===== config.mk =====
export PLATFORM = ihp-sg13g2
export DESIGN_NAME = counter_sequencer_flat
export DESIGN_NICKNAME = d
export VERILOG_FILES = /design/src/rtl/counter_sequencer_pkg.sv /design/src/rtl/counter_sequencer_if.sv /design/src/rtl/counter_sequencer_counter4.sv /design/src/rtl/counter_sequencer.sv /design/src/flat_wrapper.sv
export SDC_FILE = /design/constraint.sdc
export NUM_CORES = 1
export LEC_CHECK = 0
export BUFFER_PORTS_ARGS = -buffer_cell sg13g2_buf_2
export CORE_AREA = 20 20 83 86
export DETAILED_ROUTE_END_ITERATION = 7
export DIE_AREA = 0 0 103 106
export GPL_TIMING_DRIVEN = 0
export HOLD_SLACK_MARGIN = 0.06
export PLACE_DENSITY_LB_ADDON = 0.15
export RECOVER_POWER = 25
export SETUP_SLACK_MARGIN = 0.5
export SLEW_MARGIN = 20
export SYNTH_ARGS = -nofsm -noshare
export SYNTH_HDL_FRONTEND = slang
export SYNTH_HIERARCHICAL = 1
export SYNTH_SLANG_ARGS = --single-unit

===== constraint.sdc =====
create_clock -name CP -period 1.5 [get_ports CP]
set_input_delay 0.3 -clock CP [delete_from_list [all_inputs] [get_ports CP]]
set_output_delay 0.3 -clock CP [all_outputs]
set_load 0.02 [all_outputs]

===== src/rtl/counter_sequencer_pkg.sv =====
`default_nettype none
// +----------------------------------------------------------------------+
// | counter_seq_pkg                                                      |
// | Shared FSM state encoding and counter limit for counter_sequencer.   |
// | Revision: 1.0                                                        |
// +----------------------------------------------------------------------+
package counter_seq_pkg;

  typedef enum logic [1:0] {
    IDLE = 2'b00,
    LOAD = 2'b01,
    RUN  = 2'b10
  } state_t;

  localparam logic [3:0] CNT_MAX = 4'd15;

endpackage
`default_nettype wire


===== src/rtl/counter_sequencer_if.sv =====
`default_nettype none
// +----------------------------------------------------------------------+
// | counter_sequencer_if                                                 |
// | Control/status bundle between a controller and counter_sequencer.    |
// | Revision: 1.0                                                        |
// +----------------------------------------------------------------------+
interface counter_sequencer_if;
  import counter_seq_pkg::*;

  logic       start;
  logic       stop;
  logic       periodic;
  logic [3:0] preset;
  logic [3:0] Q;
  logic       busy;
  logic       done;
  state_t     state;

  modport master (
    output start, stop, periodic, preset,
    input  Q, busy, done, state
  );

  modport slave (
    input  start, stop, periodic, preset,
    output Q, busy, done, state
  );

endinterface
`default_nettype wire


===== src/rtl/counter_sequencer_counter4.sv =====
`default_nettype none
// +----------------------------------------------------------------------+
// | counter4                                                             |
// | 4-bit counter: async clear, sync load, dual count enables, carry.    |
// | Revision: 1.0                                                        |
// +----------------------------------------------------------------------+
module counter4
  import counter_seq_pkg::*;
(
  input  logic       CP,
  input  logic       Cr,
  input  logic       Ld,
  input  logic       CTP,
  input  logic       CTT,
  input  logic [3:0] D,
  output logic [3:0] Q,
  output logic       Co
);

  logic [3:0] r_q;

  // Load takes priority over counting.
  always_ff @(posedge CP or posedge Cr) begin
    if (Cr) begin
      r_q <= 4'd0;
    end else if (Ld) begin
      r_q <= D;
    end else if (CTP && CTT) begin
      r_q <= r_q + 4'd1;
    end
  end

  assign Q  = r_q;
  assign Co = (r_q == CNT_MAX) && CTT;

endmodule
`default_nettype wire


===== src/rtl/counter_sequencer.sv =====
`default_nettype none
// +----------------------------------------------------------------------+
// | counter_sequencer                                                    |
// | IDLE->LOAD->RUN sequencer driving counter4; one-shot or auto-reload. |
// | Macro COUNTER_SEQUENCER_PERIODIC_EN enables the periodic input.      |
// | Revision: 1.0                                                        |
// +----------------------------------------------------------------------+
module counter_sequencer
  import counter_seq_pkg::*;
(
  input logic                 CP,
  input logic                 CR,
  counter_sequencer_if.slave  bus
);

  state_t     r_state;
  state_t     w_next;
  logic       r_done;
  logic       w_done_set;
  logic       w_ld;
  logic       w_ctp;
  logic       w_ctt;
  logic       w_co;
  logic       w_periodic;
  logic [3:0] w_q;

`ifdef COUNTER_SEQUENCER_PERIODIC_EN
  assign w_periodic = bus.periodic;
`else
  logic w_unused_periodic;
  assign w_unused_periodic = bus.periodic;
  assign w_periodic        = 1'b0;
`endif

  assign w_ctt = (r_state == RUN);

  counter4 u_counter4 (
    .CP  (CP),
    .Cr  (CR),
    .Ld  (w_ld),
    .CTP (w_ctp),
    .CTT (w_ctt),
    .D   (bus.preset),
    .Q   (w_q),
    .Co  (w_co)
  );

  always_ff @(posedge CP or posedge CR) begin
    if (CR) begin
      r_state <= IDLE;
      r_done  <= 1'b0;
    end else begin
      r_state <= w_next;
      r_done  <= w_done_set;
    end
  end

  // Stop beats a coincident terminal count; counting is gated off at terminal
  // so a one-shot run parks at 15.
  always_comb begin
    w_next     = r_state;
    w_ld       = 1'b0;
    w_ctp      = 1'b0;
    w_done_set = 1'b0;
    case (r_state)
      IDLE: begin
        if (bus.start && !bus.stop) w_next = LOAD;
      end
      LOAD: begin
        if (bus.stop) begin
          w_next = IDLE;
        end else begin
          w_ld   = 1'b1;
          w_next = RUN;
        end
      end
      RUN: begin
        if (bus.stop) begin
          w_next = IDLE;
        end else if (w_co) begin
          w_done_set = 1'b1;
          if (w_periodic) w_ld = 1'b1;
          else            w_next = IDLE;
        end else begin
          w_ctp = 1'b1;
        end
      end
      default: w_next = IDLE;
    endcase
  end

  assign bus.Q     = w_q;
  assign bus.busy  = (r_state == LOAD) || (r_state == RUN);
  assign bus.done  = r_done;
  assign bus.state = r_state;

endmodule
`default_nettype wire


===== src/flat_wrapper.sv =====
// flat-port wrapper written by rule: the top's interface ports become plain ports
module counter_sequencer_flat import counter_seq_pkg::*;
  (CP, CR, bus_start, bus_stop, bus_periodic, bus_preset, bus_Q, bus_busy, bus_done, bus_state);
  counter_sequencer_if bus_i ();
  input logic CP;
  input logic CR;
  input wire logic [$bits(bus_i.start)-1:0] bus_start;
  input wire logic [$bits(bus_i.stop)-1:0] bus_stop;
  input wire logic [$bits(bus_i.periodic)-1:0] bus_periodic;
  input wire logic [$bits(bus_i.preset)-1:0] bus_preset;
  output wire logic [$bits(bus_i.Q)-1:0] bus_Q;
  output wire logic [$bits(bus_i.busy)-1:0] bus_busy;
  output wire logic [$bits(bus_i.done)-1:0] bus_done;
  output wire logic [$bits(bus_i.state)-1:0] bus_state;
  assign bus_i.start = bus_start;
  assign bus_i.stop = bus_stop;
  assign bus_i.periodic = bus_periodic;
  assign bus_i.preset = bus_preset;
  assign bus_Q = bus_i.Q;
  assign bus_busy = bus_i.busy;
  assign bus_done = bus_i.done;
  assign bus_state = bus_i.state;
  counter_sequencer u_core (.CP(CP), .CR(CR), .bus(bus_i));
endmodule

# After elaboration in Yosys (flattened, before gate mapping)
# Cells that the tools add are included.
# op_classes
n_addsub	1
mul	0
n_div	0
order_cmp	0
eq_ne	5
shift	0
mux	15
n_bitwise	0
n_reduce_logical	8
# ops
cell	n
1-bit 2-to-1 mux	8
2-bit 2-to-1 mux	4
4-bit 2-to-1 mux	2
2-bit one-hot mux with 3 select lines	1
4-bit by 1-bit adder with 4-bit output, second input constant	1
4-bit == test, second input constant	1
1-bit logical AND	3
3-bit by 2-bit inequality test with 1-bit output, second input constant	1
2-bit by 1-bit == test with 1-bit output, second input constant	1
2-bit == test, second input constant	1
2-bit logical NOT	1
2-bit by 1-bit inequality test with 1-bit output, second input constant	1
2-bit AND reduction	1
2-bit nonzero test	1
1-bit logical NOT	1
1-bit logical OR	1
# totals
reg_bits	7
latchBits	0
ram_bits	0
mem_bits_ro	0
input_bits	9
output_inout_bits	8
elab_cells	32
memories	0

# Logic depth before layout (Yosys ltp)
# Gate-level depths: netlist (run 1).
# logic_depth
ltp_word	8
mapped_depth	8
depth_no_buf	8

# By module
# The synthesis (run 1) kept the hierarchy.
# by_module_without_submodules
mod	instances	cells_per_inst	area_each_um2
counter4	1	26	410.0
counter_sequencer	1	15	252.2

# Worst setup path after synthesis (run 1)
# Ideal clock, no wire load.
# synth_path
path_type	reg-to-reg
from	reg u_core.r_state[0] (netlist: u_core/bus.state[0])
to	reg u_core.u_counter4.r_q[2] (netlist: u_core/u_counter4/Q[2])
setup_time_ps	128
arrival_time_ps	976
t_required_ps	1372
setup_slack_ps	396
path_stages_with_launch	9
n_path_buf	0
synth_period_minus_slack_ps	1104
cell_sequence	dfrbpq_1 > nand2b_2 > inv_1 > nand2_1 > nor2_1 > nor3_2 > nand4_1 > xor2_1 > o21ai_1
# synth_between
elab_chain_cells	7
elab_cells_between_ends	10
classes_between	eq/ne (2); mux (5); reduce/logical (3)
# synth_lines
element	line	rtl
start, declared	counter_sequencer.sv:16	state_t r_state;
start signal, assigned	counter_sequencer.sv:53	r_state <= w_next;
2-bit == test	counter_sequencer.sv:35	assign w_ctt = (r_state == RUN);
net u_core.w_ctt	counter_sequencer.sv:22	logic w_ctt;
1-bit logical AND	counter_sequencer_counter4.sv:34	assign Co = (r_q == CNT_MAX) && CTT;
net u_core.w_co	counter_sequencer.sv:23	logic w_co;
1-bit 2-to-1 mux	counter_sequencer.sv:80	end else if (w_co) begin
1-bit 2-to-1 mux	counter_sequencer.sv:78	if (bus.stop) begin
1-bit 2-to-1 mux	counter_sequencer.sv:65	case (r_state)
net u_core.w_ctp	counter_sequencer.sv:21	logic w_ctp;
1-bit logical AND	counter_sequencer_counter4.sv:28	end else if (CTP && CTT) begin
2-bit nonzero test (no source line)	-	
end signal, assigned	counter_sequencer_counter4.sv:29	r_q <= r_q + 4'd1;
end, declared	counter_sequencer_counter4.sv:20	logic [3:0] r_q;
# The timed path passes the listed nets, and every way through them passes these cells.
# A chain may end at the register's enable or synchronous reset.

# Final worst setup path (run 1)
# layout_path
from	reg u_core.r_state[0] (netlist: u_core/bus.state[0])
to	reg u_core.u_counter4.r_q[2] (netlist: u_core/u_counter4/Q[2])
# layout_between
elab_chain_cells	7
elab_cells_between_ends	10
classes_between	eq/ne (2); mux (5); reduce/logical (3)
# layout_lines
element	line
2-bit == test *	counter_sequencer.sv:35, counter_sequencer.sv:65
1-bit logical AND	counter_sequencer_counter4.sv:34
1-bit 2-to-1 mux	counter_sequencer.sv:80
1-bit 2-to-1 mux	counter_sequencer.sv:78
1-bit 2-to-1 mux *	counter_sequencer.sv:65
net u_core.w_ctp	counter_sequencer.sv:21
1-bit logical AND *	counter_sequencer_counter4.sv:28
2-bit nonzero test (no source line) *	-
# The timed path passes the listed nets; every way through them passes the cells marked *.

==> results of run 1 <==
==> flip-flops by register name, summed over array words and instances, names as in the netlist <==
register             cells
u_core/u_counter4/Q      4
u_core/bus.state         2
u_core/bus.done          1
==> metal layers <==
| metal | GRT usage, % | wire length (um) | vias up | share of wire [%] |
|---|---|---|---|---|
| Metal3 | 4.51 | 820 | 0 | 55 |
| Metal1 | - | - | 189 | - |
| Metal4 | 0 | 0 | 0 | 0 |
| Metal5 | 0 | 0 | - | 0 |
| Metal2 | 3.72 | 657 | 128 | 44 |
==> power by group <==
group	switching [mW]	internal, mW	total [mW]
Combinational	0.0517	0.0498	0.102
Sequential	0.0189	0.285	0.304
Clock	0.0419	0.0414	0.0835
Total	0.112	0.377	0.489
==> stage by stage <==
stage	area, sq um	setup WS, ps	instances
2_1_floorplan	670	463	41
5_1_grt	914	372	66
4_1_cts	878	445	65
3_3_place_gp	806	408	56
6_report	914	451	66
3_5_place_dp	813	378	57
==> synthesized netlist by cell type <==
cell / n / area (sq um)
a22oi_1: 1 / 10.8
buf_4: 1 / 14.5
dfrbpq_1: 7 / 343
inv_1: 5 / 27.2
nand2_1: 7 / 50.8
nand2b_1: 1 / 9.07
nand2b_2: 1 / 14.5
nand3_1: 3 / 27.2
nand4_1: 1 / 10.9
nor2_1: 2 / 14.5
nor2b_1: 1 / 9.07
nor3_1: 1 / 9.07
nor3_2: 1 / 16.3
nor4_1: 1 / 10.9
o21ai_1: 3 / 27.2
or2_1: 1 / 9.07
or4_1: 1 / 14.5
xor2_1: 3 / 43.5
==> how the worst max path moves through the flow <==
| stage | cells past startpoint | to | start | slack (ps) |
|---|---|---|---|---|
| floorplan | 8 | u_core/u_counter4/Q[2]$_DFFE_PP0P_ | u_core/bus.state[0]$_DFFE_PP0P_ | 460 |
| global placement | 8 | u_core/u_counter4/Q[3]$_DFFE_PP0P_ | u_core/bus.state[0]$_DFFE_PP0P_ | 410 |
| detailed placement | 7 | u_core/u_counter4/Q[3]$_DFFE_PP0P_ | bus_stop | 380 |
| CTS | 8 | u_core/u_counter4/Q[2]$_DFFE_PP0P_ | u_core/bus.state[0]$_DFFE_PP0P_ | 440 |
| global route | 7 | u_core/u_counter4/Q[3]$_DFFE_PP0P_ | u_core/bus.state[1]$_DFFE_PP0P_ | 370 |
| finish | 6 | u_core/u_counter4/Q[2]$_DFFE_PP0P_ | u_core/bus.state[0]$_DFFE_PP0P_ | 450 |
==> cell usage in the layout (no fill, tap or decap) <==
cell      netlist  layout
a22oi_1         1       1
buf_1           0       4
buf_2           0      19
buf_4           1       1
buf_8           0       1
dfrbpq_1        7       6
dfrbpq_2        0       1
inv_1           5       5
inv_4           0       1
nand2_1         7       4
nand2_2         0       3
nand2b_1        1       1
nand2b_2        1       1
nand3_1         3       3
nand4_1         1       1
nor2_1          2       1
nor2_2          0       1
nor2b_1         1       1
nor3_1          1       1
nor3_2          1       1
nor4_1          1       1
o21ai_1         3       3
or2_1           1       1
or4_1           1       1
xor2_1          3       3
==> cell families after synthesis <==
group / Yosys count / share of synthesized area [%]
flip-flops: 7 / 51.8
AO/OA/AOI/OAI: 4 / 5.75
XOR/XNOR: 3 / 6.58
buffers and inverters: 6 / 6.30
AND/OR/NAND/NOR: 21 / 29.6
==> worst max-delay path, stage by stage (launching register included) <==
cell and delay [ps]:
dfrbpq_2 190, nand2b_2 130, buf_2 90, nor3_2 150
nand4_1 150, xor2_1 140, o21ai_1 80
==> final cells by class <==
cell class	instances	share of cell area, %
repair buffers	21	21.6
plain buffers	1	1.59
clock inverters	1	0.595
flip-flops and latches	7	37.7
clock buffers	3	2.98
multi-input cells	28	31.9
inverters	5	3.57
==> repair_timing <==
action,4_1_cts,5_1_grt
setup buffers,4,1
hold buffers,0,0
gates cloned,0,0
pin swaps,4,2
gates resized for setup,1,7
endpoints found under the setup margin,4,5
==> impl_metrics.json, run 1 <==
{
  "clkLatencyLatePin_ps": 150,
  "grt_remaining_overflow": 0,
  "syn_to_final_growth_pct": 38.1,
  "wire_per_inst_um": 22.4,
  "final_core_util_pct": 24.2,
  "syn_area_per_cell_sq_um": 16.2,
  "critical_path_class": "reg -> reg",
  "tapCellCount": 0,
  "hold_path_end": "u_core/bus.state[0]$_DFFE_PP0P_",
  "maxCapViolCount": 0,
  "ios": 17,
  "p_total_uw": 489,
  "grt_pass1_vias": 385,
  "port_buffers": 15,
  "cts_buffers": 3,
  "min_path_type": "in -> reg",
  "synth_cells": 41,
  "synth_nets": 50,
  "critical_path.max_fanout": 4,
  "die_area_sq_um": 10900,
  "fill_cells": 283,
  "fin_crit_sh_pct": 69.9,
  "cts.sink_count": 7,
  "rows": 16,
  "rsz0062_at_grt": "true",
  "grt_max_degree": 9,
  "final_nets": 76,
  "core-area_sq_um": 3770,
  "drv_fanout": 0,
  "slew_headroom_pct": 93.4,
  "holdWs_ps": 302,
  "power.density_nw_per_um2": 535,
  "crit_path_end_kind": "register",
  "r2r_cells": 6,
  "r2r-end": "u_core/u_counter4/Q[2]$_DFFE_PP0P_",
  "multiInputGateArea_sq_um": 292,
  "cts_tree": "done",
  "cp.required_ps": 1530,
  "diodes": 0,
  "status": "completed",
  "yosys_warnings": 5,
  "start_kind": "register",
  "die_x_um": 103,
  "finalSetupTns_ps": 0,
  "r2r_setup_slack_ps": 450,
  "regArea_sq_um": 345,
  "leakage_nw": 180,
  "synth.distinct_cells": 18,
  "arrival_ps": 1070,
  "grt_pass1_wl_mm": 2.30,
  "ir_drop_v": 0.00392,
  "drtPass1Iterations": 2,
  "drive_gt1_share_pct": 43.9,
  "hold_viol": 0,
  "die_h_um": 106,
  "clk_path_buf_depth": 2,
  "grt_usage_pct": 2.10,
  "hp-start": "bus_start",
  "ys_seq_area_share_pct": 51.8,
  "setup_viol": 0,
  "holdPathStages": 3,
  "synth_area_sq_um": 662,
  "cts_max_level": 1,
  "timing.fmax_ghz": 0.954,
  "fin_skew_ps": 1.92,
  "antenna_found_initial": 0,
  "routed_wl_mm": 1.48,
  "initial_core_util_pct": 17.5,
  "worstMarginPinSlew_ps": 165,
  "drc": 0,
  "fin_crit_ps": 1050,
  "gp_congestion": 0.497,
  "root_buffer": "buf_2",
  "path_clk_slew_ps": 50,
  "maxSlewViolCount": 0,
  "hpwl_mm": 1.16,
  "drtIter0Drc": 12,
  "drtAntennaViolNets": 0,
  "vias": 317,
  "ys_ff_latch": 7,
  "r2r_start": "u_core/bus.state[0]$_DFFE_PP0P_",
  "viasPerCell": 4.80
}
No activity file was read; power rests on OpenSTA's default activity.
==> inputs of run 2 (changes only) <==
==> constraint.sdc (replaced) <==
create_clock -name CP -period 0.9 [get_ports CP]
set_input_delay 0.18 -clock CP [delete_from_list [all_inputs] [get_ports CP]]
set_output_delay 0.18 -clock CP [all_outputs]
set_load 0.02 [all_outputs]
==> run 2 against run 1 <==
  * Worst setup slack got worse by 610 ps
  * Utilization is 4.6 points higher
  * Largest cell class is now non-clock buffers
  * Clock power up 70%
  * Maximum frequency decreased by 1.1%
  * Sequential share of layout area down 5.1 points
  * Highest routed layer unchanged
  * Register-to-register slack lost 610 ps
  * Design area is 19% higher
  * Final cell count increased by 7.6%
  * Via count increased by 7.3%
  * Count of clock-buffer cells in the layout unchanged
  * First-iteration DRC count is 8.3% lower
  * The run now ends with negative setup slack unresolved
==> impl_metrics.json, run 2 (synthesis results as in run 1) <==
{
  "drive_gt1_share_pct": 47.9,
  "drv_fanout": 0,
  "fin_skew_ps": 1.95,
  "hpwl_mm": 1.16,
  "crit_path_end_kind": "register",
  "grt_pass1_wl_mm": 2.28,
  "grt_pass1_vias": 381,
  "cts_tree": "done",
  "syn_to_final_growth_pct": 64.1,
  "setup_viol": 4,
  "clk_path_buf_depth": 2,
  "initial_core_util_pct": 17.5,
  "layout_common_cells": "12 x buf_2, 9 x buf_1, 7 x buf_8",
  "final_common_cell": "buf_2",
  "regArea_sq_um": 354,
  "routed_wl_mm": 1.52,
  "die_area_sq_um": 10900,
  "status": "finished with violations",
  "wire_per_inst_um": 21.4,
  "tapCellCount": 0,
  "cts.sink_count": 7,
  "power.density_nw_per_um2": 884,
  "antenna_found_initial": 0,
  "hold_viol": 0,
  "vias": 340,
  "final_nets": 81,
  "max_stage_delay_ps": 200,
  "timing.fmax_ghz": 0.943,
  "port_buffers": 15,
  "maxSlewViolCount": 0,
  "clkLatencyLatePin_ps": 150,
  "rows": 16,
  "arrival_ps": 1080,
  "p_total_uw": 960,
  "die_h_um": 106,
  "holdWs_ps": 183,
  "final_cells": 71,
  "r2r_setup_slack_ps": -160,
  "layout_setup_ws_ps": -160,
  "viasPerCell": 4.79,
  "die_x_um": 103,
  "rsz0062_at_grt": "true",
  "hp-start": "bus_start",
  "cts_max_level": 1,
  "leakage_nw": 175,
  "cp.required_ps": 920,
  "worstMarginPinSlew_ps": 156,
  "path_clk_slew_ps": 50,
  "min_path_type": "in -> reg",
  "r2r_start": "u_core/bus.state[0]$_DFFE_PP0P_",
  "maxCapViolCount": 0,
  "grt_usage_pct": 2.02,
  "gp_congestion": 0.499,
  "cts_buffers": 3,
  "grt_remaining_overflow": 0,
  "dp_cells": 57,
  "slew_headroom_pct": 93.8,
  "fin_crit_ps": 1060,
  "largest_reg_flops": 4,
  "cp_slowest_cell": "dfrbpq_2",
  "drtAntennaViolNets": 0,
  "diodes": 0,
  "root_buffer": "buf_2",
  "grt_max_degree": 9,
  "drtIter0Drc": 11,
  "critical_path.startpoint": "u_core/bus.state[0]$_DFFE_PP0P_",
  "violations": "negative setup slack",
  "multiInputGateArea_sq_um": 299,
  "crit_path_cell_trace": "nand2b_2 > inv_2 > nand2_2 > nor2_2 > nor3_2 > nand4_1 > xor2_1 > o21ai_1",
  "start_kind": "register",
  "fill_cells": 264,
  "drc": 0,
  "critical_path.max_fanout": 4,
  "drtPass1Iterations": 3,
  "ios": 17,
  "critical_path_class": "reg -> reg",
  "ir_drop_v": 0.00427,
  "fin_crit_sh_pct": 118,
  "core-area_sq_um": 3770
}
-- run 2: layout make-up --
type	instances	share of cell area (%)
Clock buffer	3	2.50
Inverter	5	2.67
Sequential cell	7	32.6
Timing Repair Buffer	26	32.9
Clock inverter	1	0.501
Multi-Input combinational cell	28	27.5
Buffer	1	1.34
-- run 2: stage by stage --
step | util (%) | setup WS [ps] | instance area, sq um | setup TNS (ps)
final | 28.8 | -160 | 1090 | -466
after global routing | 28.8 | -215 | 1090 | -722
after CTS | 27.4 | -141 | 1030 | -425
after detailed placement | 21.9 | -188 | 826 | -643
after global placement | 21.7 | -179 | 818 | -649
after floorplan | - | -120 | 682 | -399
-- run 2: path summary, 6_finish.rpt --
kind,to,cells after the start
min in group asynchronous,u_core/bus.state[1]$_DFFE_PP0P_,2
setup / recovery,u_core/u_counter4/Q[2]$_DFFE_PP0P_,8
max in group asynchronous,u_core/u_counter4/Q[3]$_DFFE_PP0P_,2
hold reg to reg,u_core/bus.state[0]$_DFFE_PP0P_,1
setup reg to reg,u_core/u_counter4/Q[2]$_DFFE_PP0P_,8
hold / removal,u_core/bus.state[0]$_DFFE_PP0P_,3
-- run 2: worst max-delay path, delay by kind of cell, from the launching register on --
kind / cells / cell delay [ps]
AOI/OAI and AO/OA: 1 / 80
xor gates and xnor gates: 1 / 130
buffers and inverters: 1 / 50
DFF: 1 / 200
and+or+nand+nor: 5 / 470
-- run 2: where the power goes --
group,internal [mW],switching (mW)
clock,0.0692,0.0729
combinational,0.192,0.114
sequential,0.485,0.0266
-- run 2: timing repair --
item / CTS / global route
setup buffers: 8 / 2
pin swaps: 5 / 3
endpoints found under the setup margin: 15 / 15
gates resized for setup: 10 / 4
hold buffers: 0 / 0
-- run 2: metal layers --
layer	wire (um)	GRT usage [%]	part of all wire (%)
Metal5	0	0	0
Metal4	0	0	0
Metal3	785	4.05	52
Metal2	733	4.00	48
==> inputs of run 3 (changes only) <==
--- a/config.mk
+++ b/config.mk
@@ -17,5 +17,4 @@
 export SLEW_MARGIN = 20
 export SYNTH_ARGS = -nofsm -noshare
 export SYNTH_HDL_FRONTEND = slang
-export SYNTH_HIERARCHICAL = 1
 export SYNTH_SLANG_ARGS = --single-unit
==> run 3 against run 2 <==
  * The run now ends clean
  * Wire length is 2.2% higher
  * Worst setup slack better by 270 ps
  * Highest routed layer unchanged
  * Design area is 6.5% higher
==> impl_metrics.json, run 3 <==
{
  "min_path_type": "in -> reg",
  "synthSimpleGateAreaFrac_pct": 22.7,
  "setup_viol": 0,
  "critical_path.max_fanout": 2,
  "synth_ff_type": "dfrbpq_1",
  "multiInputGateArea_sq_um": 269,
  "leakage_nw": 171,
  "grt_remaining_overflow": 0,
  "holdPathStages": 3,
  "critical_path_class": "reg -> reg",
  "holdWs_ps": 186,
  "ys_top_cells_by_area": "dfrbpq_1 56%, o21ai_1 7.4%, nand2_1 5.9%",
  "maxSlewViolCount": 0,
  "drv_fanout": 0,
  "yosys_warnings": 1,
  "initial_core_util_pct": 16.3,
  "root_buffer": "buf_2",
  "p_total_mw": 1.29,
  "synth_area_sq_um": 615,
  "fin_crit_sh_pct": 87.3,
  "power.density_nw_per_um2": 1110,
  "fill_cells": 266,
  "vias": 374,
  "final_common_cell": "buf_2",
  "synth_top_area_cell": "dfrbpq_1",
  "cts_buffers": 3,
  "ys_ff_latch": 7,
  "grt_max_degree": 9,
  "cts_tree": "done",
  "layout_setup_ws_ps": 114,
  "arrival_ps": 810,
  "drtIter0Drc": 26,
  "wire_per_inst_um": 20.4,
  "ys_seq_area_share_pct": 55.8,
  "drive_gt1_share_pct": 51.3,
  "ios": 17,
  "largest_reg_flops": 4,
  "die_area_sq_um": 10900,
  "fin_crit_ps": 786,
  "core-area_sq_um": 3770,
  "hold_viol": 0,
  "synth_common_cells": "7 x dfrbpq_1, 5 x nand2_1, 5 x o21ai_1",
  "finalSetupTns_ps": 0,
  "grt_usage_pct": 2.31,
  "hpwl_mm": 1.11,
  "syn_area_per_cell_sq_um": 16.6,
  "die_h_um": 106,
  "hold_buffers": 0,
  "drtAntennaViolNets": 0,
  "antenna_found_initial": 0,
  "gp_congestion": 0.522,
  "synth.area.mux_share_pct": 0,
  "slew_headroom_pct": 91.8,
  "path_clk_slew_ps": 50,
  "cp.required_ps": 930,
  "start_kind": "register",
  "grt_pass1_wl_mm": 2.53,
  "yosysMostFrequentCell": "dfrbpq_1",
  "clkLatencyLatePin_ps": 150,
  "place_ws_ps": 8.62,
  "synth-xor-area-share_pct": 4.72,
  "ir_drop_v": 0.00531,
  "layout_common_cells": "17 x buf_2, 12 x buf_1, 7 x buf_8, 7 x dfrbpq_2, 5 x o21ai_1",
  "fin_skew_ps": 7.55,
  "worstMarginPinSlew_ps": 205,
  "tapCellCount": 0,
  "diodes": 0,
  "r2r_cells": 5,
  "synth.distinct_cells": 14,
  "port_buffers": 15,
  "die_x_um": 103,
  "regArea_sq_um": 356,
  "rsz0062_at_grt": "true",
  "crit_path_end_kind": "register",
  "syn_to_final_growth_pct": 88.2,
  "cts.sink_count": 7,
  "maxCapViolCount": 0,
  "final_nets": 86,
  "synth_cells": 37,
  "rows": 16,
  "synth_nets": 46,
  "viasPerCell": 4.92,
  "clk_path_buf_depth": 2,
  "drc": 0,
  "grt_pass1_vias": 393,
  "synth-compound-area-share_pct": 12.7,
  "timing.fmax_ghz": 1.27,
  "drtPass1Iterations": 3,
  "status": "completed",
  "synth_top_area_share_pct": 55.8,
  "cts_max_level": 1,
  "routed_wl_mm": 1.55,
  "synth_comb_area_leader": "simple AND/OR/NAND/NOR gates"
}
run 3: power breakdown:
group          internal [mW]  switching, mW
Combinational          0.388          0.186
Sequential             0.534         0.0430
Clock                 0.0690         0.0693
Total                  0.991          0.298
run 3: worst max-delay path, cell delays in order (launching register included):
cell and delay, ps:
dfrbpq_2 200, nand4_1 140, nand4_1 100, buf_1 80, o21ai_1 50, o21ai_1 80
run 3: repair_timing:
action	4_1_cts	5_1_grt
setup buffers	16	4
endpoints found under the hold margin	0	0
gates resized for setup	16	9
pin swaps	8	4
endpoints found under the setup margin	15	15
run 3: logic make-up (layout without fill, tap and decap cells):
logic type | after synthesis | count (layout)
flip-flops | 7 | 7
AO/OA/AOI/OAI | 8 | 8
AND/OR/NAND/NOR | 16 | 16
buffers and inverters | 4 | 43
XOR/XNOR | 2 | 2
run 3: area by class of cell:
| class | count | area share (%) |
|---|---|---|
| inverters | 3 | 1.41 |
| flip-flops and latches | 7 | 30.7 |
| clock buffers | 3 | 2.35 |
| multi-input cells | 26 | 23.2 |
| plain buffers | 1 | 1.25 |
| repair buffers | 35 | 40.6 |
| clock inverters | 1 | 0.470 |
run 3: final timing paths:
path / start / endpoint / slack [ps]
max: u_core.u_counter4.Q[2]$_DFFE_PP0P_ / u_core.u_counter4.Q[0]$_DFFE_PP0P_ / 110
max in group asynchronous: CR / u_core.bus.state[0]$_DFFE_PP0P_ / 470
min in group asynchronous: CR / u_core.u_counter4.Q[3]$_DFFE_PP0P_ / 400
min reg2reg: u_core.bus.state[1]$_DFFE_PP0P_ / u_core.bus.done$_DFF_PP0_ / 390
min: bus_preset[0] / u_core.u_counter4.Q[0]$_DFFE_PP0P_ / 190
max reg2reg: u_core.u_counter4.Q[2]$_DFFE_PP0P_ / u_core.u_counter4.Q[0]$_DFFE_PP0P_ / 110
run 3: per-stage QoR:
step | util (%) | area [sq um] | instances
floorplan | - | 628 | 37
global placement | 20.2 | 764 | 52
detailed placement | 20.2 | 764 | 52
CTS | 28.8 | 1090 | 72
global route | 30.7 | 1160 | 76
finish | 30.7 | 1160 | 76
run 3: metal layers:
layer	up-vias	wire [um]	global-route usage (%)
Metal1	210	-	-
Metal3	0	650	3.49
Metal2	164	902	6.16
Metal5	-	0	0
Metal4	0	0	0
